Note: the PDK is modified. The flow below ran on IHP SG13G2 with a modified .lib file, in which the cells' delays, pin capacitances and power were randomly rescaled. The results are therefore not those of the original IHP SG13G2. The other PDK files (.lef, .gds, wire RC) are unchanged.

<file path="src/rtl/ber_pkg.sv">
`default_nettype none
// ============================================================================
// Module      : ber_pkg
// Description : Shared types and constants for the BER test-pattern generator.
// Revision    : 1.0 - initial release
// ============================================================================
package ber_pkg;

    localparam int BER_WORD_W    = 10;
    localparam int BER_SEG_W     = 12;
    localparam int BER_WORD_SEGS = 4;
    localparam int BER_ERR_SEGS  = 3;

    localparam logic [BER_WORD_W-1:0] BER_MASK_RST = {{(BER_WORD_W-1){1'b0}}, 1'b1};

    typedef enum logic [0:0] {
        IDLE = 1'b0,
        RUN  = 1'b1
    } ber_state_e;

    function automatic logic [BER_WORD_W-1:0] ber_rotl1(input logic [BER_WORD_W-1:0] v);
        return {v[BER_WORD_W-2:0], v[BER_WORD_W-1]};
    endfunction

endpackage
`default_nettype wire

</file>
<file path="src/rtl/seg_counter.sv">
`default_nettype none
// ============================================================================
// Module      : seg_counter
// Description : Wrapping counter built from cascaded SEG_W-bit segments.
// Revision    : 1.0 - initial release
// ============================================================================
module seg_counter
    import ber_pkg::*;
#(
    parameter int SEG_W = BER_SEG_W,
    parameter int SEGS  = BER_WORD_SEGS
) (
    input  logic                  clk,
    input  logic                  rst,
    input  logic                  inc,
    input  logic                  clear,
    output logic [SEG_W*SEGS-1:0] count
);

    logic [SEG_W*SEGS-1:0] cnt_q;
    logic [SEG_W*SEGS-1:0] cnt_d;
    logic [SEGS-1:0]       w_carry;

    genvar gi;
    generate
        for (gi = 0; gi < SEGS; gi++) begin : g_seg
            // Carry looks straight at the lower segments so there is no ripple chain through w_carry.
            if (gi == 0) begin : g_lsb
                assign w_carry[gi] = inc;
            end else begin : g_upper
                assign w_carry[gi] = inc & (&cnt_q[gi*SEG_W-1:0]);
            end
            assign cnt_d[gi*SEG_W +: SEG_W] = clear ? '0
                : cnt_q[gi*SEG_W +: SEG_W] + {{(SEG_W-1){1'b0}}, w_carry[gi]};
        end
    endgenerate

    always_ff @(posedge clk or posedge rst) begin
        if (rst) begin
            cnt_q <= '0;
        end else begin
            cnt_q <= cnt_d;
        end
    end

    assign count = cnt_q;

endmodule
`default_nettype wire

</file>
<file path="src/rtl/ber_pattern_gen.sv">
`default_nettype none
// ============================================================================
// Module      : ber_pattern_gen
// Description : Fixed-word BER test pattern generator with optional single-bit
//               error injection (enabled by defining BER_ERR_INJECT_EN).
// Revision    : 1.0 - initial release
// ============================================================================
module ber_pattern_gen
    import ber_pkg::*;
#(
    parameter int INJ_W = 16
) (
    input  logic                                clk,
    input  logic                                rst,
    input  logic                                enable,
    input  logic                                start,
    input  logic                                stop,
    input  logic [BER_WORD_W-1:0]               pattern,
    input  logic [3:0]                          word_interval,
    input  logic [INJ_W-1:0]                    inject_period,
    input  logic                                inject_once,
    output logic [BER_WORD_W-1:0]               data_10b,
    output logic                                data_ready,
    output logic                                busy,
    output logic [BER_SEG_W*BER_WORD_SEGS-1:0]  word_count,
    output logic [BER_SEG_W*BER_ERR_SEGS-1:0]   injected_count
);

    ber_state_e            state_q, state_d;
    logic [3:0]            gap_q, gap_d;
    logic                  rdy_q;
    logic [BER_WORD_W-1:0] data_q;
    logic                  w_emit;
    logic                  w_start;
    logic                  w_corrupt;
    logic [BER_WORD_W-1:0] w_word;

    // Everything is gated by enable here, so a low enable holds state and drops pulses.
    always_comb begin
        state_d = state_q;
        gap_d   = gap_q;
        w_emit  = 1'b0;
        w_start = 1'b0;
        if (enable) begin
            case (state_q)
                IDLE: begin
                    if (start && !stop) begin
                        state_d = RUN;
                        gap_d   = '0;
                        w_start = 1'b1;
                    end
                end
                RUN: begin
                    if (stop) begin
                        state_d = IDLE;
                    end else if (gap_q == '0) begin
                        w_emit = 1'b1;
                        gap_d  = word_interval;
                    end else begin
                        gap_d = gap_q - 4'd1;
                    end
                end
                default: state_d = IDLE;
            endcase
        end
    end

    always_ff @(posedge clk or posedge rst) begin
        if (rst) begin
            state_q <= IDLE;
            gap_q   <= '0;
        end else begin
            state_q <= state_d;
            gap_q   <= gap_d;
        end
    end

    always_ff @(posedge clk or posedge rst) begin
        if (rst) begin
            rdy_q  <= 1'b0;
            data_q <= '0;
        end else begin
            rdy_q <= w_emit;
            if (w_emit) begin
                data_q <= w_word;
            end
        end
    end

`ifdef BER_ERR_INJECT_EN
    localparam logic [INJ_W-1:0] c_inj_one = {{(INJ_W-1){1'b0}}, 1'b1};

    logic [INJ_W-1:0]      per_q, per_d;
    logic                  pend_q, pend_d;
    logic [BER_WORD_W-1:0] mask_q, mask_d;
    logic                  w_per_hit;

    // A one-shot pulse coinciding with an emission is consumed by that same word.
    always_comb begin
        w_per_hit = (inject_period != '0) && (per_q == inject_period - c_inj_one);
        w_corrupt = w_emit && (w_per_hit || pend_q || inject_once);
        per_d     = per_q;
        pend_d    = pend_q;
        mask_d    = mask_q;
        if (w_start) begin
            per_d = '0;
        end else if (w_emit) begin
            per_d = w_per_hit ? '0 : per_q + c_inj_one;
        end
        if (w_emit) begin
            pend_d = 1'b0;
        end else if (enable && inject_once) begin
            pend_d = 1'b1;
        end
        if (w_corrupt) begin
            mask_d = ber_rotl1(mask_q);
        end
    end

    always_ff @(posedge clk or posedge rst) begin
        if (rst) begin
            per_q  <= '0;
            pend_q <= 1'b0;
            mask_q <= BER_MASK_RST;
        end else begin
            per_q  <= per_d;
            pend_q <= pend_d;
            mask_q <= mask_d;
        end
    end

    assign w_word = pattern ^ (w_corrupt ? mask_q : '0);

    seg_counter #(
        .SEG_W (BER_SEG_W),
        .SEGS  (BER_ERR_SEGS)
    ) u_err_cnt (
        .clk   (clk),
        .rst   (rst),
        .inc   (w_corrupt),
        .clear (1'b0),
        .count (injected_count)
    );
`else
    logic unused_inj;

    assign w_corrupt      = 1'b0;
    assign w_word         = pattern;
    assign injected_count = '0;
    assign unused_inj     = ^{inject_period, inject_once, w_start, w_corrupt};
`endif

    seg_counter #(
        .SEG_W (BER_SEG_W),
        .SEGS  (BER_WORD_SEGS)
    ) u_word_cnt (
        .clk   (clk),
        .rst   (rst),
        .inc   (w_emit),
        .clear (1'b0),
        .count (word_count)
    );

    assign data_10b   = data_q;
    assign data_ready = rdy_q;
    assign busy       = (state_q == RUN);

endmodule
`default_nettype wire

</file>
<file path="config.mk">
export PLATFORM = ihp-sg13g2
export DESIGN_NAME = ber_pattern_gen
export DESIGN_NICKNAME = d
export VERILOG_FILES = /design/src/rtl/ber_pkg.sv /design/src/rtl/seg_counter.sv /design/src/rtl/ber_pattern_gen.sv
export SDC_FILE = /design/constraint.sdc
export NUM_CORES = 1
export LEC_CHECK = 0
export BUFFER_PORTS_ARGS = -buffer_cell sg13g2_buf_2
export CORE_MARGIN = 24
export CORE_UTILIZATION = 53
export CTS_CLUSTER_DIAMETER = 40
export DETAILED_ROUTE_END_ITERATION = 12
export LIB_FILES = /design/modified/sg13g2_stdcell_typ_1p20V_25C.lib
export PLACE_DENSITY = 0.87
export SETUP_SLACK_MARGIN = 0.4
export SYNTH_ARGS = -nofsm -noshare
export SYNTH_HDL_FRONTEND = slang
export SYNTH_SLANG_ARGS = --single-unit
</file>
<file path="constraint.sdc">
create_clock -name clk -period 2.8 [get_ports clk]
set_clock_uncertainty 0.15 [all_clocks]
set_input_delay 0.7 -clock clk [delete_from_list [all_inputs] [get_ports clk]]
set_output_delay 0.7 -clock clk [all_outputs]
set_load 0.005 [all_outputs]
</file>
<file path="ihp-sg13g2_excerpts/config.mk">
# Excerpt of ihp-sg13g2/config.mk
# The design's config.mk overrides what is set with ?=.
export DONT_USE_CELLS += \
sg13g2_lgcp_1 \
sg13g2_sighold \
sg13g2_slgcp_1 \
sg13g2_dfrbp_2
export IO_PLACER_V ?= Metal2
export IO_PLACER_H ?= Metal3
export CORE_MARGIN ?= 17.5
export PLACE_DENSITY ?= 0.65
export MIN_ROUTING_LAYER    ?= Metal2
export MAX_ROUTING_LAYER    ?= Metal5
</file>
<file path="ihp-sg13g2_excerpts/tech.lef">
# Excerpt of ihp-sg13g2/lef/sg13g2_tech.lef
LAYER Metal2
  TYPE ROUTING ;
  DIRECTION VERTICAL ;
  PITCH 0.48 ;
  WIDTH 0.20 ;
END Metal2
LAYER Metal3
  TYPE ROUTING ;
  DIRECTION HORIZONTAL ;
  PITCH 0.42 ;
  WIDTH 0.20 ;
END Metal3
LAYER Metal4
  TYPE ROUTING ;
  DIRECTION VERTICAL ;
  PITCH 0.48 ;
  WIDTH 0.20 ;
END Metal4
LAYER Metal5
  TYPE ROUTING ;
  DIRECTION HORIZONTAL ;
  PITCH 0.42 ;
  WIDTH 0.20 ;
END Metal5
# Excerpt of ihp-sg13g2/lef/sg13g2_stdcell.lef
SITE CoreSite
  CLASS CORE ;
  SIZE 0.48 BY 3.78 ;
END CoreSite
</file>
<file path="ihp-sg13g2_excerpts/setRC.tcl">
# Excerpt of ihp-sg13g2/setRC.tcl
# Resistance in kohm and capacitance in pF, per um of wire. Final timing uses extracted values instead.
set_layer_rc -layer Metal2 -resistance 2.53519E-03 -capacitance 1.69121E-04
set_layer_rc -layer Metal3 -resistance 1.54329E-03 -capacitance 1.82832E-04
set_layer_rc -layer Metal4 -resistance 6.31424E-04 -capacitance 1.66454E-04
set_layer_rc -layer Metal5 -resistance 6.84051E-04 -capacitance 8.57431E-05
set_wire_rc -signal -resistance 2.07259E-03 -capacitance 1.73072E-04
set_wire_rc -clock -resistance 2.48603E-03 -capacitance 1.44812E-04
</file>
<file path="ihp-sg13g2_excerpts/modified/cells.lib">
/* Modified .lib (not the original IHP SG13G2 values) */
/* An excerpt, not the whole library; the values are the modified ones that the flow read. Cells:
   for some kinds of gate, the type with the most total area after synthesis of the first run. It
   also covers part of the worst setup path after layout of the first run. Some of that path's arcs
   have their delay table, with only the index points near the path's slews and loads. Where several
   tables fit an arc's edges, the slowest sets its delay; tables that set no delay on this path are
   left out. The other tables are samples, cut to their first index points. Other cells, attributes
   and tables are omitted. */
/* /design/modified/sg13g2_stdcell_typ_1p20V_25C.lib (modified) */
library (sg13g2_stdcell_typ_1p20V_25C) {
  delay_model : table_lookup;
  capacitive_load_unit (1,pf);
  leakage_power_unit : "1pW";
  time_unit : "1ns";
  voltage_unit : "1V";
  input_threshold_pct_fall : 50;
  input_threshold_pct_rise : 50;
  nom_voltage : 1.2;
  output_threshold_pct_fall : 50;
  output_threshold_pct_rise : 50;
  slew_lower_threshold_pct_fall : 20;
  slew_lower_threshold_pct_rise : 20;
  slew_upper_threshold_pct_fall : 80;
  slew_upper_threshold_pct_rise : 80;
  power_lut_template (POWER_7x7ds1) {
    variable_1 : input_transition_time;
    variable_2 : total_output_net_capacitance;
  }
  lu_table_template (TIMING_DELAY_7x7ds1) {
    variable_1 : input_net_transition;
    variable_2 : total_output_net_capacitance;
  }
  power_lut_template (passive_POWER_7x1ds1) {
    variable_1 : input_transition_time;
  }
  cell (sg13g2_a21o_1) {
    area : 12.7008;
    cell_leakage_power : 296.014;
    pin (X) {
      direction : "output";
      function : "((A1*A2)+B1)";
      max_capacitance : 0.3;
      timing () {
        related_pin : "A1";
        timing_sense : positive_unate;
        timing_type : combinational;
        cell_rise (TIMING_DELAY_7x7ds1) {
          index_1 ("0.0186, 0.0966, 0.174");
          index_2 ("0.001, 0.0234");
          values ( \
            "0.0452305, 0.0848176", \
            "0.0653201, 0.104977", \
            "0.0795575, 0.119843" \
          );
        }
      }
    }
    pin (A1) {
      direction : "input";
      capacitance : 0.0032611;
    }
    pin (A2) {
      direction : "input";
      capacitance : 0.00336881;
    }
    pin (B1) {
      direction : "input";
      capacitance : 0.00315796;
    }
  }
  cell (sg13g2_and4_1) {
    area : 14.5152;
    cell_leakage_power : 267.36;
    pin (X) {
      direction : "output";
      function : "(A*B*C*D)";
      max_capacitance : 0.3;
      timing () {
        related_pin : "A";
        timing_sense : positive_unate;
        timing_type : combinational;
        cell_rise (TIMING_DELAY_7x7ds1) {
          index_1 ("0.0186, 0.0966, 0.174");
          index_2 ("0.001, 0.0234, 0.039");
          values ( \
            "0.0773724, 0.133722, 0.164708", \
            "0.0978248, 0.154641, 0.185572", \
            "0.114529, 0.171969, 0.203106" \
          );
        }
      }
    }
    pin (A) {
      direction : "input";
      capacitance : 0.00222758;
    }
    pin (B) {
      direction : "input";
      capacitance : 0.00234604;
    }
    pin (C) {
      direction : "input";
      capacitance : 0.00234172;
    }
    pin (D) {
      direction : "input";
      capacitance : 0.0023492;
    }
  }
  cell (sg13g2_buf_1) {
    area : 7.2576;
    cell_leakage_power : 200.777;
    pin (X) {
      direction : "output";
      function : "A";
      max_capacitance : 0.3;
      timing () {
        related_pin : "A";
        timing_sense : positive_unate;
        timing_type : combinational;
        cell_fall (TIMING_DELAY_7x7ds1) {
          index_1 ("0.0966, 0.174, 0.3294, 0.6408");
          index_2 ("0.001, 0.0234");
          values ( \
            "0.0718043, 0.119394", \
            "0.0885536, 0.13731", \
            "0.111489, 0.163455", \
            "0.141683, 0.199308" \
          );
        }
      }
      internal_power () {
        related_pin : "A";
        rise_power (POWER_7x7ds1) {
          index_1 ("0.0186, 0.0966");
          index_2 ("0.001, 0.0234, 0.039");
          values ( \
            "0.00754303, 0.00808423, 0.00807033", \
            "0.00718483, 0.00762843, 0.0077298" \
          );
        }
      }
    }
    pin (A) {
      direction : "input";
      capacitance : 0.00228602;
    }
  }
  cell (sg13g2_dfrbpq_1) {
    area : 48.9888;
    cell_leakage_power : 791.3;
    pin (Q) {
      direction : "output";
      function : "IQ";
      max_capacitance : 0.3;
      timing () {
        related_pin : "CLK";
        timing_sense : non_unate;
        timing_type : rising_edge;
        cell_rise (TIMING_DELAY_7x7ds1) {
          index_1 ("0.0186, 0.0966, 0.174");
          index_2 ("0.001, 0.0234");
          values ( \
            "0.15006, 0.212694", \
            "0.186128, 0.249314", \
            "0.21077, 0.27384" \
          );
        }
      }
    }
    pin (CLK) {
      direction : "input";
      capacitance : 0.00252041;
      internal_power () {
        rise_power (passive_POWER_7x1ds1) {
          index_1 ("0.0186, 0.0966, 0.174");
          values ( \
            "0.0138085, 0.0133256, 0.0133586" \
          );
        }
      }
    }
    pin (D) {
      direction : "input";
      capacitance : 0.00129185;
    }
    pin (RESET_B) {
      direction : "input";
      capacitance : 0.00462886;
    }
    ff (IQ,IQN) {
      clear : "RESET_B'";
      clocked_on : "CLK";
      next_state : "D";
    }
  }
  cell (sg13g2_inv_1) {
    area : 5.4432;
    cell_leakage_power : 63.6332;
    pin (Y) {
      direction : "output";
      function : "!(A)";
      max_capacitance : 0.3;
      timing () {
        related_pin : "A";
        timing_sense : negative_unate;
        timing_type : combinational;
        cell_rise (TIMING_DELAY_7x7ds1) {
          index_1 ("0.0186, 0.0966, 0.174");
          index_2 ("0.001, 0.0234, 0.039");
          values ( \
            "0.0148066, 0.0611258, 0.0922586", \
            "0.02868, 0.0917129, 0.124086", \
            "0.0356107, 0.115942, 0.152091" \
          );
        }
      }
    }
    pin (A) {
      direction : "input";
      capacitance : 0.00335492;
    }
  }
  cell (sg13g2_mux2_1) {
    area : 18.144;
    cell_leakage_power : 263.583;
    pin (X) {
      direction : "output";
      function : "(!S*A0)+(S*A1)";
      max_capacitance : 0.3;
      timing () {
        related_pin : "A0";
        timing_sense : positive_unate;
        timing_type : combinational;
        cell_rise (TIMING_DELAY_7x7ds1) {
          index_1 ("0.0186, 0.0966, 0.174");
          index_2 ("0.001, 0.0234, 0.039");
          values ( \
            "0.0575442, 0.108982, 0.141314", \
            "0.0834113, 0.135091, 0.167494", \
            "0.101014, 0.153344, 0.185851" \
          );
        }
      }
    }
    pin (A0) {
      direction : "input";
      capacitance : 0.00261372;
    }
    pin (A1) {
      direction : "input";
      capacitance : 0.00271153;
    }
    pin (S) {
      direction : "input";
      capacitance : 0.00474729;
    }
  }
  cell (sg13g2_nand3_1) {
    area : 9.072;
    cell_leakage_power : 163.036;
    pin (Y) {
      direction : "output";
      function : "!(A*B*C)";
      max_capacitance : 0.3;
      timing () {
        related_pin : "C";
        timing_sense : negative_unate;
        timing_type : combinational;
        cell_fall (TIMING_DELAY_7x7ds1) {
          index_1 ("0.174, 0.3294");
          index_2 ("0.001, 0.0234, 0.039");
          values ( \
            "0.102886, 0.257688, 0.355187", \
            "0.126946, 0.304292, 0.407407" \
          );
        }
      }
    }
    pin (A) {
      direction : "input";
      capacitance : 0.00285097;
    }
    pin (B) {
      direction : "input";
      capacitance : 0.0029794;
    }
    pin (C) {
      direction : "input";
      capacitance : 0.00294938;
    }
  }
  cell (sg13g2_nor3_1) {
    area : 9.072;
    cell_leakage_power : 108.396;
    pin (Y) {
      direction : "output";
      function : "!(A+B+C)";
      max_capacitance : 0.3;
      timing () {
        related_pin : "C";
        timing_sense : negative_unate;
        timing_type : combinational;
        cell_rise (TIMING_DELAY_7x7ds1) {
          index_1 ("0.0186, 0.0966");
          index_2 ("0.001, 0.0234, 0.039");
          values ( \
            "0.0423269, 0.197045, 0.302238", \
            "0.0615446, 0.219696, 0.325302" \
          );
        }
      }
    }
    pin (A) {
      direction : "input";
      capacitance : 0.00328197;
    }
    pin (B) {
      direction : "input";
      capacitance : 0.00329426;
    }
    pin (C) {
      direction : "input";
      capacitance : 0.00315965;
    }
  }
  cell (sg13g2_nor4_2) {
    area : 21.7728;
    pin (Y) {
      direction : "output";
      function : "!(A+B+C+D)";
      max_capacitance : 0.6;
      timing () {
        related_pin : "D";
        timing_sense : negative_unate;
        timing_type : combinational;
        cell_rise (TIMING_DELAY_7x7ds1) {
          index_1 ("0.174, 0.3294, 0.6408");
          index_2 ("0.001, 0.0468");
          values ( \
            "0.0803957, 0.302484", \
            "0.0996449, 0.3468", \
            "0.127898, 0.426033" \
          );
        }
      }
    }
    pin (A) {
      direction : "input";
      capacitance : 0.00627718;
    }
    pin (B) {
      direction : "input";
      capacitance : 0.0062317;
    }
    pin (C) {
      direction : "input";
      capacitance : 0.00618255;
    }
    pin (D) {
      direction : "input";
      capacitance : 0.00603203;
    }
  }
  cell (sg13g2_o21ai_1) {
    area : 9.072;
    cell_leakage_power : 129.173;
    pin (Y) {
      direction : "output";
      function : "!((A1+A2)*B1)";
      max_capacitance : 0.3;
      timing () {
        related_pin : "A1";
        timing_sense : negative_unate;
        timing_type : combinational;
        cell_rise (TIMING_DELAY_7x7ds1) {
          index_1 ("0.0186, 0.0966, 0.174");
          index_2 ("0.001, 0.0234");
          values ( \
            "0.0487943, 0.163248", \
            "0.0696043, 0.186903", \
            "0.0831353, 0.207148" \
          );
        }
      }
    }
    pin (A1) {
      direction : "input";
      capacitance : 0.00340527;
    }
    pin (A2) {
      direction : "input";
      capacitance : 0.00337401;
    }
    pin (B1) {
      direction : "input";
      capacitance : 0.00324173;
    }
  }
  cell (sg13g2_or4_1) {
    area : 14.5152;
    cell_leakage_power : 201.057;
    pin (X) {
      direction : "output";
      function : "(A+B+C+D)";
      max_capacitance : 0.3;
      timing () {
        related_pin : "A";
        timing_sense : positive_unate;
        timing_type : combinational;
        cell_rise (TIMING_DELAY_7x7ds1) {
          index_1 ("0.0186, 0.0966, 0.174");
          index_2 ("0.001, 0.0234");
          values ( \
            "0.056742, 0.11524", \
            "0.0929292, 0.151299", \
            "0.117935, 0.177342" \
          );
        }
      }
    }
    pin (A) {
      direction : "input";
      capacitance : 0.00225143;
    }
    pin (B) {
      direction : "input";
      capacitance : 0.00217252;
    }
    pin (C) {
      direction : "input";
      capacitance : 0.00214402;
    }
    pin (D) {
      direction : "input";
      capacitance : 0.00207259;
    }
  }
  cell (sg13g2_tielo) {
    area : 7.2576;
    cell_leakage_power : 98.9201;
    pin (L_LO) {
      direction : "output";
      function : "0";
    }
  }
  cell (sg13g2_xnor2_1) {
    area : 14.5152;
    cell_leakage_power : 204.505;
    pin (Y) {
      direction : "output";
      function : "!(A^B)";
      max_capacitance : 0.3;
      internal_power () {
        related_pin : "B";
        rise_power (POWER_7x7ds1) {
          index_1 ("0.0186, 0.0966, 0.174");
          index_2 ("0.001, 0.0234");
          values ( \
            "0.0120115, 0.0119616", \
            "0.0115024, 0.0117404", \
            "0.0115108, 0.0117615" \
          );
        }
      }
    }
    pin (A) {
      direction : "input";
      capacitance : 0.0053407;
    }
    pin (B) {
      direction : "input";
      capacitance : 0.00483389;
    }
  }
  cell (sg13g2_xor2_1) {
    area : 14.5152;
    pin (X) {
      direction : "output";
      function : "(A^B)";
      max_capacitance : 0.3;
      timing () {
        related_pin : "B";
        timing_sense : positive_unate;
        timing_type : combinational;
        when : "!A";
        cell_rise (TIMING_DELAY_7x7ds1) {
          index_1 ("0.0186, 0.0966, 0.174");
          index_2 ("0.001, 0.0234");
          values ( \
            "0.0748588, 0.203347", \
            "0.106176, 0.236836", \
            "0.127468, 0.258204" \
          );
        }
      }
    }
    pin (A) {
      direction : "input";
      capacitance : 0.00545801;
    }
    pin (B) {
      direction : "input";
      capacitance : 0.00487883;
    }
  }
}
</file>
# results with the modified .lib
Cells and area after synthesis of the first run, for the excerpt's cell types:

Cells by type
* dfrbpq_1: count 64, area of all instances 3135.3 µm²
* xnor2_1: count 30, area of all instances 435.5 µm²
* buf_1: count 40, area of all instances 290.3 µm²
* xor2_1: count 19, area of all instances 275.8 µm²
* mux2_1: count 10, area of all instances 181.4 µm²
* nand3_1: count 15, area of all instances 136.1 µm²
* nor3_1: count 15, area of all instances 136.1 µm²
* inv_1: count 15, area of all instances 81.6 µm²
* and4_1: count 4, area of all instances 58.1 µm²
* o21ai_1: count 6, area of all instances 54.4 µm²
* or4_1: count 2, area of all instances 29.0 µm²
* a21o_1: count 2, area of all instances 25.4 µm²
* nor4_2: count 1, area of all instances 21.8 µm²
* tielo: count 1, area of all instances 7.3 µm²
* other types (15): count 63, area of all instances 596.9 µm²
* all cells: count 287, area of all instances 5465.0 µm²

Worst setup path after layout of the first run, arc by arc:

Loads are pin plus wire capacitance. Wire resistance can move a delay away from a plain table lookup.

* path kind: input to register
* arrival at the input port: 0.7000 ns

Arc by arc
* buf_2: pins A->X, edges fall->fall, wire delay to the input 0.0001 ns, input transition 0.0002 ns, fanout 2, load 0.0096 pF, cell delay 0.0537 ns, output arrival 0.7538 ns
* nand3b_1: pins A_N->Y, edges fall->fall, wire delay to the input 0.0002 ns, input transition 0.0224 ns, fanout 7, load 0.0351 pF, cell delay 0.2940 ns, output arrival 1.0480 ns
* nor4_2: pins D->Y, edges fall->rise, wire delay to the input 0.0008 ns, input transition 0.3150 ns, fanout 8, load 0.0362 pF, cell delay 0.2855 ns, output arrival 1.3342 ns
* nand3_1: pins C->Y, edges rise->fall, wire delay to the input 0.0003 ns, input transition 0.2887 ns, fanout 7, load 0.0338 pF, cell delay 0.3591 ns, output arrival 1.6937 ns
* buf_1: pins A->X, edges fall->fall, wire delay to the input 0.0009 ns, input transition 0.3163 ns, fanout 4, load 0.0175 pF, cell delay 0.1475 ns, output arrival 1.8420 ns
* nor3_1: pins C->Y, edges fall->rise, wire delay to the input 0.0002 ns, input transition 0.0576 ns, fanout 1, load 0.0066 pF, cell delay 0.0908 ns, output arrival 1.9330 ns
* xor2_1: pins B->X, edges rise->rise, wire delay to the input 0.0001 ns, input transition 0.1206 ns, fanout 1, load 0.0040 pF, cell delay 0.1303 ns, output arrival 2.0634 ns

* arrival: 2.0634 ns
* data required time: 2.7941 ns
* setup slack: 0.7307 ns

# results with the modified .lib
==> impl_metrics.ini, run 1 <==
[logic_synthesis]
synth-simple-area-share_pct = 16.9
syn_inst = 287
netlist.area_leader.share_pct = 57.4
synth_comb_area_leader = simple AND/OR/NAND/NOR gates
synth_seq_area_share_pct = 57.4
synth.cell_area_mm2 = 0.00546
synth.avg_cell_area_um2 = 19.0
ys_types = 29
synth-compound-area-share_pct = 1.63
synth_seq_cells = 64
synth_flop_cell = dfrbpq_1
synth.area.top_cells = dfrbpq_1 (57%), xnor2_1 (8.0%), buf_1 (5.3%)
synthMuxAreaShare_pct = 3.32
synth_xor_area_share_pct = 13.0
yosysTopAreaCell = dfrbpq_1
yosys_warnings = 1

[hold_path]
min_to = u_word_cnt.count[47]
hold_class = flip-flop to flip-flop
min-delay-start = u_word_cnt.count[47]
whs_path_depth = 1

[pwr]
p_leak_nw = 421
powerDensity_mw_per_mm2 = 435
switching_share_pct = 13.5
power_frac_comb_pct = 10.2
p_switching_w = 0.000387
vdd_drop_max_mv = 14.5
power.total_w = 0.00286
p_int_w = 0.00247
pwr-share-seq_pct = 62.2
clockPowerShare_pct = 27.6

[global_routing]
grt_pass1_wl_um = 16100
grt_overflow = 0
grt_max_degree = 17
grt_pass1_vias = 2282
antenna_found_initial = 0
track_usage_pct = 6.72

[worst_setup_path]
r2r_start = busy
reg2reg_depth = 6
required_ps = 2790
crit_arrival_ps = 2060
reg2reg_slack_ps = 1010
startpoint_type = input port
slowest_delay_ps = 360
slowest_stage = nand3_1
crit-reg2reg-capture = u_word_cnt.count[28]
crit_chain = buf_2 -> nand3b_1 -> nor4_2 -> nand3_1 -> buf_1 -> nor3_1 -> xor2_1
worstSetupPathType = input port to flip-flop
crit_path_end_kind = flip-flop
critPathMaxFanout = 8

[run_status]
violations = fanout limit
status = finished, violations left

[clock_tree]
numCtsBuffers = 17
cts_sinks = 64
cts_root_buffer = buf_4
cts_tree = built
cts_setup_buffers = 0
clkTransAtPathRegs_ps = 20
clkLatencyLatePin_ps = 270
h-tree-depth = 4
ctsResizeCount = 0
ctsHoldBuffers = 0
clk_path_buf_depth = 2

[timing]
drv_fanout = 1
max_freq_mhz = 483
worstMarginPinSlew_ps = 396
slew_violations = 0
slew-limit-headroom_pct = 84.2
setup_viol = 0
hold_viol_final = 0
rsz0062_at_grt = false
worst_slack_ps = 731
fin_crit_ps = 2070
setup_tns_ps = 0
period_share_pct = 73.9
hold_ws_ps = 109

[floorplan]
nWellTaps = 0
core.rowCount = 26
start_util_pct = 54.9
die-area_mm2 = 0.0224
io_pins = 132
die_x_um = 150
coreArea_mm2 = 0.00995
die_h_um = 150

[placement]
dpl_worst_slack_ps = 457
port-buffer-count = 78
gp_congestion = 0.556
detailed_place_hpwl_um = 8830
dpl_cell_area_mm2 = 0.00619

[routing]
wl_metal2_um = 6470
vias = 2118
wl_metal4_um = 164
dr_wl_metal3_um = 4080
dr.pass1.iters = 4
antenna_left = 0
wirelength_um = 10700
drc_errors = 0
via_per_inst = 5.47
drt_iter0_drc = 117
wl_per_cell_um = 27.7

[cells_and_area]
regArea_mm2 = 0.00314
final_cell_mix = buf_2 (78), dfrbpq_1 (64), tielo (36)
layout-drive-gt1-share_pct = 25.3
fillers = 467
multi_input_area_mm2 = 0.00190
finalInstanceArea_mm2 = 0.00658
finalNetCount = 425
antenna_cells = 0
area_delta_synth_final_pct = 20.5
final_common_cell = buf_2

[job]
cap_viol_max_count = 0
[registers in the layout, indices dropped and copies added (netlist names)]
register / count
data_ready: 1
data_10b: 10
gap_q: 4
u_word_cnt.count: 48
busy: 1
[worst max-delay path by stage]
stage          startpoint                    to  slack [ps]  cells past startpoint
2_1_floorplan         rst                  busy        1030                      1
3_3_place_gp         stop  u_word_cnt.count[27]         510                      7
3_5_place_dp         stop  u_word_cnt.count[28]         460                      7
4_1_cts              stop  u_word_cnt.count[28]         720                      7
5_1_grt              stop  u_word_cnt.count[28]         570                      7
6_report             stop  u_word_cnt.count[28]         730                      7
[power groups by stage]
stage	logic [W]	clock network [W]	registers (W)
after floorplan	0.000177	0	0.00178
after global placement	0.000283	0	0.00179
after detailed placement	0.000293	0	0.00179
after CTS	0.000294	0.000801	0.00178
after global routing	0.000318	0.000844	0.00179
final	0.000292	0.000789	0.00178
[critical path, delay by kind of cell]
family,cells,cell delay [ps]
xor gates and xnor gates,1,130
buffers and inverters,2,200
and+or+nand+nor,4,1030
[kinds of logic after synthesis]
| family | after synthesis |
|---|---|
| DFF | 64 |
| AOI/OAI and AO/OA | 9 |
| muxes | 10 |
| buffers and inverters | 59 |
| xor gates and xnor gates | 49 |
| and+or+nand+nor | 95 |
| other | 1 |
[synth_stat cells, types with 2 or more instances]
cell and count:
xor2_1 19, buf_2 2, buf_4 2, dfrbpq_1 64, or2_1 2, xnor2_1 30, nor4_1 11, and4_1 4
and2_1 4, mux2_1 10, nand3_1 15, inv_1 15, o21ai_1 6, or4_1 2, nand2_1 14, a21o_1 2
nand4_1 11, buf_1 40, nor3_1 15, nor2_1 10
[cell type report]
type	instances	share of cell area, %
Timing Repair Buffer	92	12.3
Clock buffer	17	5.95
Multi-Input combinational cell	163	28.9
Sequential cell	64	47.6
Tie cell	36	3.97
Inverter	15	1.24
[routing by layer]
layer   part of all wire, %  vias up  GRT usage (%)
Metal1                    -     1149              -
Metal4                  1.5        0              0
Metal5                    0        -              0
Metal2                   60      929           18.7
Metal3                   38       40           9.31
[per-stage QoR]
stage | utilization (%) | cells
after floorplan | - | 322
final | 66.1 | 387
after CTS | 66.1 | 387
after global placement | 62.2 | 370
after detailed placement | 62.2 | 370
after global routing | 66.1 | 387
Power figures use the tool's default switching activity.
==> run 2, diff against run 1 <==
- ABC_AREA: not set -> 1
- CORE_UTILIZATION: 53 -> 45
- PLACE_DENSITY: 0.87 -> 0.78
- clock period: 2.8 -> 1.76 ns (I/O delays scaled with it)
# results with the modified .lib
==> run 2 against run 1 <==
Compared with the run above:
- the run ends with fanout limit, setup timing unresolved
- clock-buffer cell count is the same
- cell area grew 15%
- non-clock buffer count grew 75
- total power grew 61%
- first-iteration DRC count shrank 17%
- combinational power grew 80%
- die area grew 11%
- critical path depth grew 6
- wire length grew 9.8%
- via count grew 17%
- register-to-register slack lost 1100 ps
- hold slack gained 5.6 ps
- critical path type is now flip-flop to flip-flop
- critical endpoint is now u_word_cnt.count[47]
- highest routed layer unchanged
==> impl_metrics.ini, run 2 <==
[worst_setup_path]
path_buf_inv = 3
startpoint_type = flip-flop
worstSetupPathType = flip-flop to flip-flop
reg2reg_slack_ps = -50
required_ps = 1780
crit_arrival_ps = 1830
reg2reg_depth = 13
crit-reg2reg-capture = u_word_cnt.count[47]
crit_path_frequent_cell = nand3_1
crit_path_end_kind = flip-flop
slowest_delay_ps = 200
r2r_start = u_word_cnt.count[16]
slowest_stage = dfrbpq_1
critPathMaxFanout = 3
crit_chain = inv_1 -> nor4_1 -> nand4_1 -> buf_2 -> nor4_2 -> nand3_1 -> nor3_2 -> nand3_1 -> nor3_2 -> nand3_1 -> nor3_1 -> nor2_1 -> inv_1
cpLargestDelayFamily = simple AND/OR/NAND/NOR gates

[clock_tree]
numCtsBuffers = 17
cts_sinks = 64
clk_path_buf_depth = 2
clkLatencyLatePin_ps = 270
clkTransAtPathRegs_ps = 30
cts_root_buffer = buf_4
h-tree-depth = 4
cts_tree = built

[logic_synthesis]
yosysMostFrequentCell = dfrbpq_1
synth_seq_area_share_pct = 57.8
synth_flop_cell = dfrbpq_1
yosysTopAreaCell = dfrbpq_1
ys_types = 28
synth.area.top_cells = dfrbpq_1 (58%), nor2_1 (7.0%), xnor2_1 (5.3%)
syn_inst = 323
synth.cell_area_mm2 = 0.00543
yosys_warnings = 1
netlist.area_leader.share_pct = 57.8
synth_common_cells = dfrbpq_1 (64), nor2_1 (52), inv_1 (45)
synth.avg_cell_area_um2 = 16.8
synth_seq_cells = 64

[job]
cap_viol_max_count = 0

[global_routing]
track_usage_pct = 6.35
grt_pass1_vias = 2570
grt_overflow = 0
grt_pass1_wl_um = 17100
grt_max_degree = 17
antenna_found_initial = 0

[floorplan]
io_pins = 132
die_h_um = 158
nWellTaps = 0
start_util_pct = 46.9
die-area_mm2 = 0.0249
core.rowCount = 28
die_x_um = 158
coreArea_mm2 = 0.0116

[cells_and_area]
area_delta_synth_final_pct = 39.2
fin_cells = 505
final_cell_mix = buf_2 (91), buf_1 (66), dfrbpq_1 (62)
finalNetCount = 543
antenna_cells = 0
layout-drive-gt1-share_pct = 34.5
largest_reg_flops = 48
final_common_cell = buf_2
fillers = 565

[timing]
setup_viol = 6
slew-limit-headroom_pct = 92.1
hold_viol_final = 0
worstMarginPinSlew_ps = 199
drv_fanout = 1
hold_ws_ps = 115
fin_crit_ps = 1810
period_share_pct = 103
max_freq_mhz = 552
rsz0062_at_grt = true
slew_violations = 0
worst_slack_ps = -50.1

[routing]
wirelength_um = 11800
vias = 2483
dr.pass1.iters = 4
drt_iter0_drc = 97
wl_per_cell_um = 23.3
via_per_inst = 4.92
antenna_left = 0
drc_errors = 0

[pwr]
vdd_drop_max_mv = 6.49
powerDensity_mw_per_mm2 = 610
p_leak_nw = 508

[hold_path]
min_to = u_word_cnt.count[1]
whs_path_depth = 2
hold_class = flip-flop to flip-flop
min-delay-start = u_word_cnt.count[1]

[placement]
place_inst = 445
dpl_worst_slack_ps = -306
port-buffer-count = 78
gp_congestion = 0.538
detailed_place_hpwl_um = 9140

[run_status]
status = finished, violations left
violations = fanout limit, setup timing
## run 2: report_power, final
part / internal [W] / switching [W]
Clock: 0.000897 / 0.000376
Sequential: 0.00274 / 0.0000703
Combinational: 0.000334 / 0.000193
## run 2: layout make-up
cell class	instances	area (um^2)	share of cell area, %
timing repair buffer	167	1540	20.4
inverter	45	272	3.60
sequential	64	3140	41.6
multi-input combinational	176	1950	25.8
clock buffer	17	392	5.19
tie	36	261	3.46
## run 2: repair_timing
item / 4_1_cts / 5_1_grt
gates resized for setup: 9 / 50
hold buffers: 0 / 0
hold endpoints to repair: 0 / 0
setup buffers: 19 / 24
pin swaps: 5 / 17
endpoints found under the setup margin: 32 / 38
## run 2: tightest hold or removal path, delay by kind of cell, from the launching register on
family | cells | cell delay, ps
AO/OA/AOI/OAI | 1 | 30
flip-flops | 1 | 180
AND/OR/NAND/NOR | 1 | 20
## run 2: cell families after synthesis
| kind of cell | Yosys count | share of synthesized area, % |
|---|---|---|
| and+or+nand+nor | 127 | 20.1 |
| other | 1 | 0.134 |
| AOI/OAI and AO/OA | 15 | 2.74 |
| buffers and inverters | 82 | 9.46 |
| DFF | 64 | 57.8 |
| muxes | 10 | 3.34 |
| xor gates and xnor gates | 24 | 6.42 |
## run 2: how the worst max path moves through the flow
| stage | start | end | cells past startpoint |
|---|---|---|---|
| 6_report | u_word_cnt.count[16] | u_word_cnt.count[47] | 13 |
| 2_1_floorplan | enable | u_word_cnt.count[47] | 14 |
| 5_1_grt | gap_q[1] | u_word_cnt.count[47] | 14 |
| 3_5_place_dp | enable | u_word_cnt.count[47] | 16 |
| 4_1_cts | gap_q[1] | u_word_cnt.count[47] | 14 |
| 3_3_place_gp | enable | u_word_cnt.count[47] | 16 |
## run 2: metal layers
layer   GRT usage, %  vias up  routed length, um
Metal5             0        -                  0
Metal4        0.0186        0                 88
Metal3          10.1       30               5250
Metal2          15.9     1081               6420
Metal1             -     1372                  -
## run 2: through the flow
step | setup TNS [ps] | instance area (um^2) | total power (W) | utilization [%]
global placement | -2070 | 6560 | 0.00328 | 56.7
CTS | 0 | 7130 | 0.00461 | 61.5
detailed placement | -2560 | 6560 | 0.00329 | 56.7
finish | -153 | 7550 | 0.00461 | 65.2
global route | -1960 | 7550 | 0.00476 | 65.2
floorplan | -1680 | 5790 | 0.00308 | -
==> run 3, diff against run 2 <==
- CORE_UTILIZATION: 45 -> 46
- SYNTH_HIERARCHICAL: not set -> 1
- clock period: 1.76 -> 1.6 ns (I/O delays scaled with it)
# results with the modified .lib
==> run 3 against run 2 <==
Compared with the run above:
- the flow still finishes with violations (fanout limit, setup timing)
- flip-flop and latch count stayed put
- combinational power is 9.7% lower
- largest cell class unchanged
- setup slack better by 21 ps
- critical path depth is 4 higher
- critical endpoint is now u_word_cnt/count[47]
- maximum frequency is 11% higher
- non-clock buffer count is 24 higher
==> impl_metrics.ini, run 3 <==
[cells_and_area]
final_util_pct = 67.3
finalInstanceArea_mm2 = 0.00846
finalNetCount = 669
area_delta_synth_final_pct = 39.3
largest_reg_flops = 48
final_common_cell = buf_2
antenna_cells = 0
fin_cells = 631
final_cell_mix = buf_2 (107), buf_1 (78), dfrbpq_1 (61)
layout-drive-gt1-share_pct = 37.2

[timing]
worst_slack_ps = -28.6
setup_viol = 8
max_freq_mhz = 614
setup_tns_ps = -113
rsz0062_at_grt = true
period_share_pct = 102
drv_fanout = 1
fin_crit_ps = 1630
slew-limit-headroom_pct = 90.0
hold_viol_final = 0
slew_violations = 0
worstMarginPinSlew_ps = 250

[pwr]
vdd_drop_max_mv = 9.84
p_leak_nw = 508
power.total_w = 0.00492
powerDensity_mw_per_mm2 = 581

[placement]
port-buffer-count = 78
dpl_cell_area_mm2 = 0.00729
gp_congestion = 0.572
place_inst = 570
detailed_place_hpwl_um = 11100

[run_status]
violations = fanout limit, setup timing
status = finished, violations left

[routing]
dr_wl_metal3_um = 6210
drt_iter0_drc = 228
wirelength_um = 14600
vias = 3267
drc_errors = 0
dr.pass1.iters = 4
wl_metal4_um = 385
antenna_left = 0
via_per_inst = 5.18
wl_per_cell_um = 23.2
wl_metal2_um = 8010

[clock_tree]
clk_path_buf_depth = 2
cts_tree = built
clkLatencyLatePin_ps = 270
cts_root_buffer = buf_4
numCtsBuffers = 17
cts_sinks = 64
clkTransAtPathRegs_ps = 20
ctsHoldBuffers = 0
h-tree-depth = 4

[floorplan]
die-area_mm2 = 0.0265
start_util_pct = 48.3
coreArea_mm2 = 0.0126
core.rowCount = 29
nWellTaps = 0
io_pins = 132
die_h_um = 163
die_x_um = 163

[logic_synthesis]
synth_flop_cell = dfrbpq_1
netlist.area_leader.share_pct = 51.6
syn_inst = 428
synth_seq_cells = 64
ys_types = 23
yosys_warnings = 4
synth.avg_cell_area_um2 = 14.2
yosysTopAreaCell = dfrbpq_1
synth.cell_area_mm2 = 0.00607
synth.area.top_cells = dfrbpq_1 (52%), nor2_1 (7.3%), nor3_1 (7.0%)
yosysMostFrequentCell = inv_1
synth_common_cells = inv_1 (72), dfrbpq_1 (64), nor2_1 (61)
synth_seq_area_share_pct = 51.6

[worst_setup_path]
required_ps = 1610
reg2reg_slack_ps = -30
r2r_start = gap_q[0]
crit_path_end_kind = flip-flop
startpoint_type = flip-flop
worstSetupPathType = flip-flop to flip-flop
crit_arrival_ps = 1640
crit-reg2reg-capture = u_word_cnt/count[47]
critPathMaxFanout = 3
reg2reg_depth = 17

[global_routing]
grt_pass1_wl_um = 21600
antenna_found_initial = 0
grt_overflow = 0
grt_pass1_vias = 3235
track_usage_pct = 7.27
grt_max_degree = 29

[hold_path]
min-delay-start = data_10b[5]
hold_class = flip-flop to flip-flop
min_to = data_10b[5]
whs_path_depth = 2

[job]
cap_viol_max_count = 0
-- run 3: cell count changes in the layout (fill, tap and decap cells not counted), sizes merged, moves of 4 or more --
cell	change
nor2b	+7
xnor2	-20
nand2	+17
nor2	+13
mux2	-10
buf	+24
xor2	-4
nor3	+36
a21oi	+37
inv	+29
-- run 3: how the worst max path moves through the flow --
stage | start | end | cells after the start
floorplan | enable | u_word_cnt/count[45] | 16
global placement | enable | u_word_cnt/count[45] | 16
detailed placement | enable | u_word_cnt/count[45] | 16
CTS | gap_q[0] | u_word_cnt/count[47] | 17
global route | gap_q[0] | u_word_cnt/count[47] | 17
finish | gap_q[0] | u_word_cnt/count[47] | 17
-- run 3: per-stage QoR --
step | worst slack, ps | hold WS (ps)
4_1_cts | 17.0 | 87.5
2_1_floorplan | -289 | 78.2
3_5_place_dp | -311 | 79.7
6_report | -28.6 | 89.1
3_3_place_gp | -262 | 79.4
5_1_grt | -158 | 76.5
-- run 3: final cells by class --
type / instances / area (um^2)
clock buffers: 17 / 392
fillers: 646 / 4120
inverters: 74 / 439
multi-input cells: 246 / 2540
flip-flops and latches: 64 / 3140
tie cells: 39 / 283
repair buffers: 191 / 1670
-- run 3: kinds of logic (layout without fill, tap and decap cells) --
group | count (synthesis) | after routing | synth area share, %
simple gates | 198 | 198 | 28.5
buf+inv | 117 | 282 | 12.4
flops | 64 | 64 | 51.6
compound gates | 48 | 48 | 7.35
other cells | 1 | 39 | 0.120
-- run 3: repair_timing --
action                                  CTS  global route
hold endpoints to repair                  0             0
endpoints found under the setup margin   43            52
gates resized for setup                  42            63
setup buffers                            28            16
pin swaps                                10            15
-- run 3: routing by layer --
metal	GRT usage [%]	up-vias	part of all wire, %
Metal1	-	1748	-
Metal2	18.4	1431	55
Metal3	11.4	86	42
Metal4	0	2	2.6
Metal5	0	-	0.16
-- run 3: worst max-delay path: stages (launching register included) --
cell and delay [ps]:
dfrbpq_2 170, nor2_2 50, nand3_1 110, nor2_2 60, nand2_2 80, inv_2 30
nand2_2 60, nor2_2 60, nand2_2 90, nor3_2 90, nand3_1 140, nor3_2 80
nand3_1 80, buf_2 90, nor2_2 50, a21oi_1 30, inv_1 30, nor2b_2 60
-- run 3: power breakdown --
part	internal [W]	switching, W	total (W)
logic	0.000225	0.000250	0.000476
clock network	0.000987	0.000427	0.00141
registers	0.00297	0.0000524	0.00303
total	0.00418	0.000730	0.00492
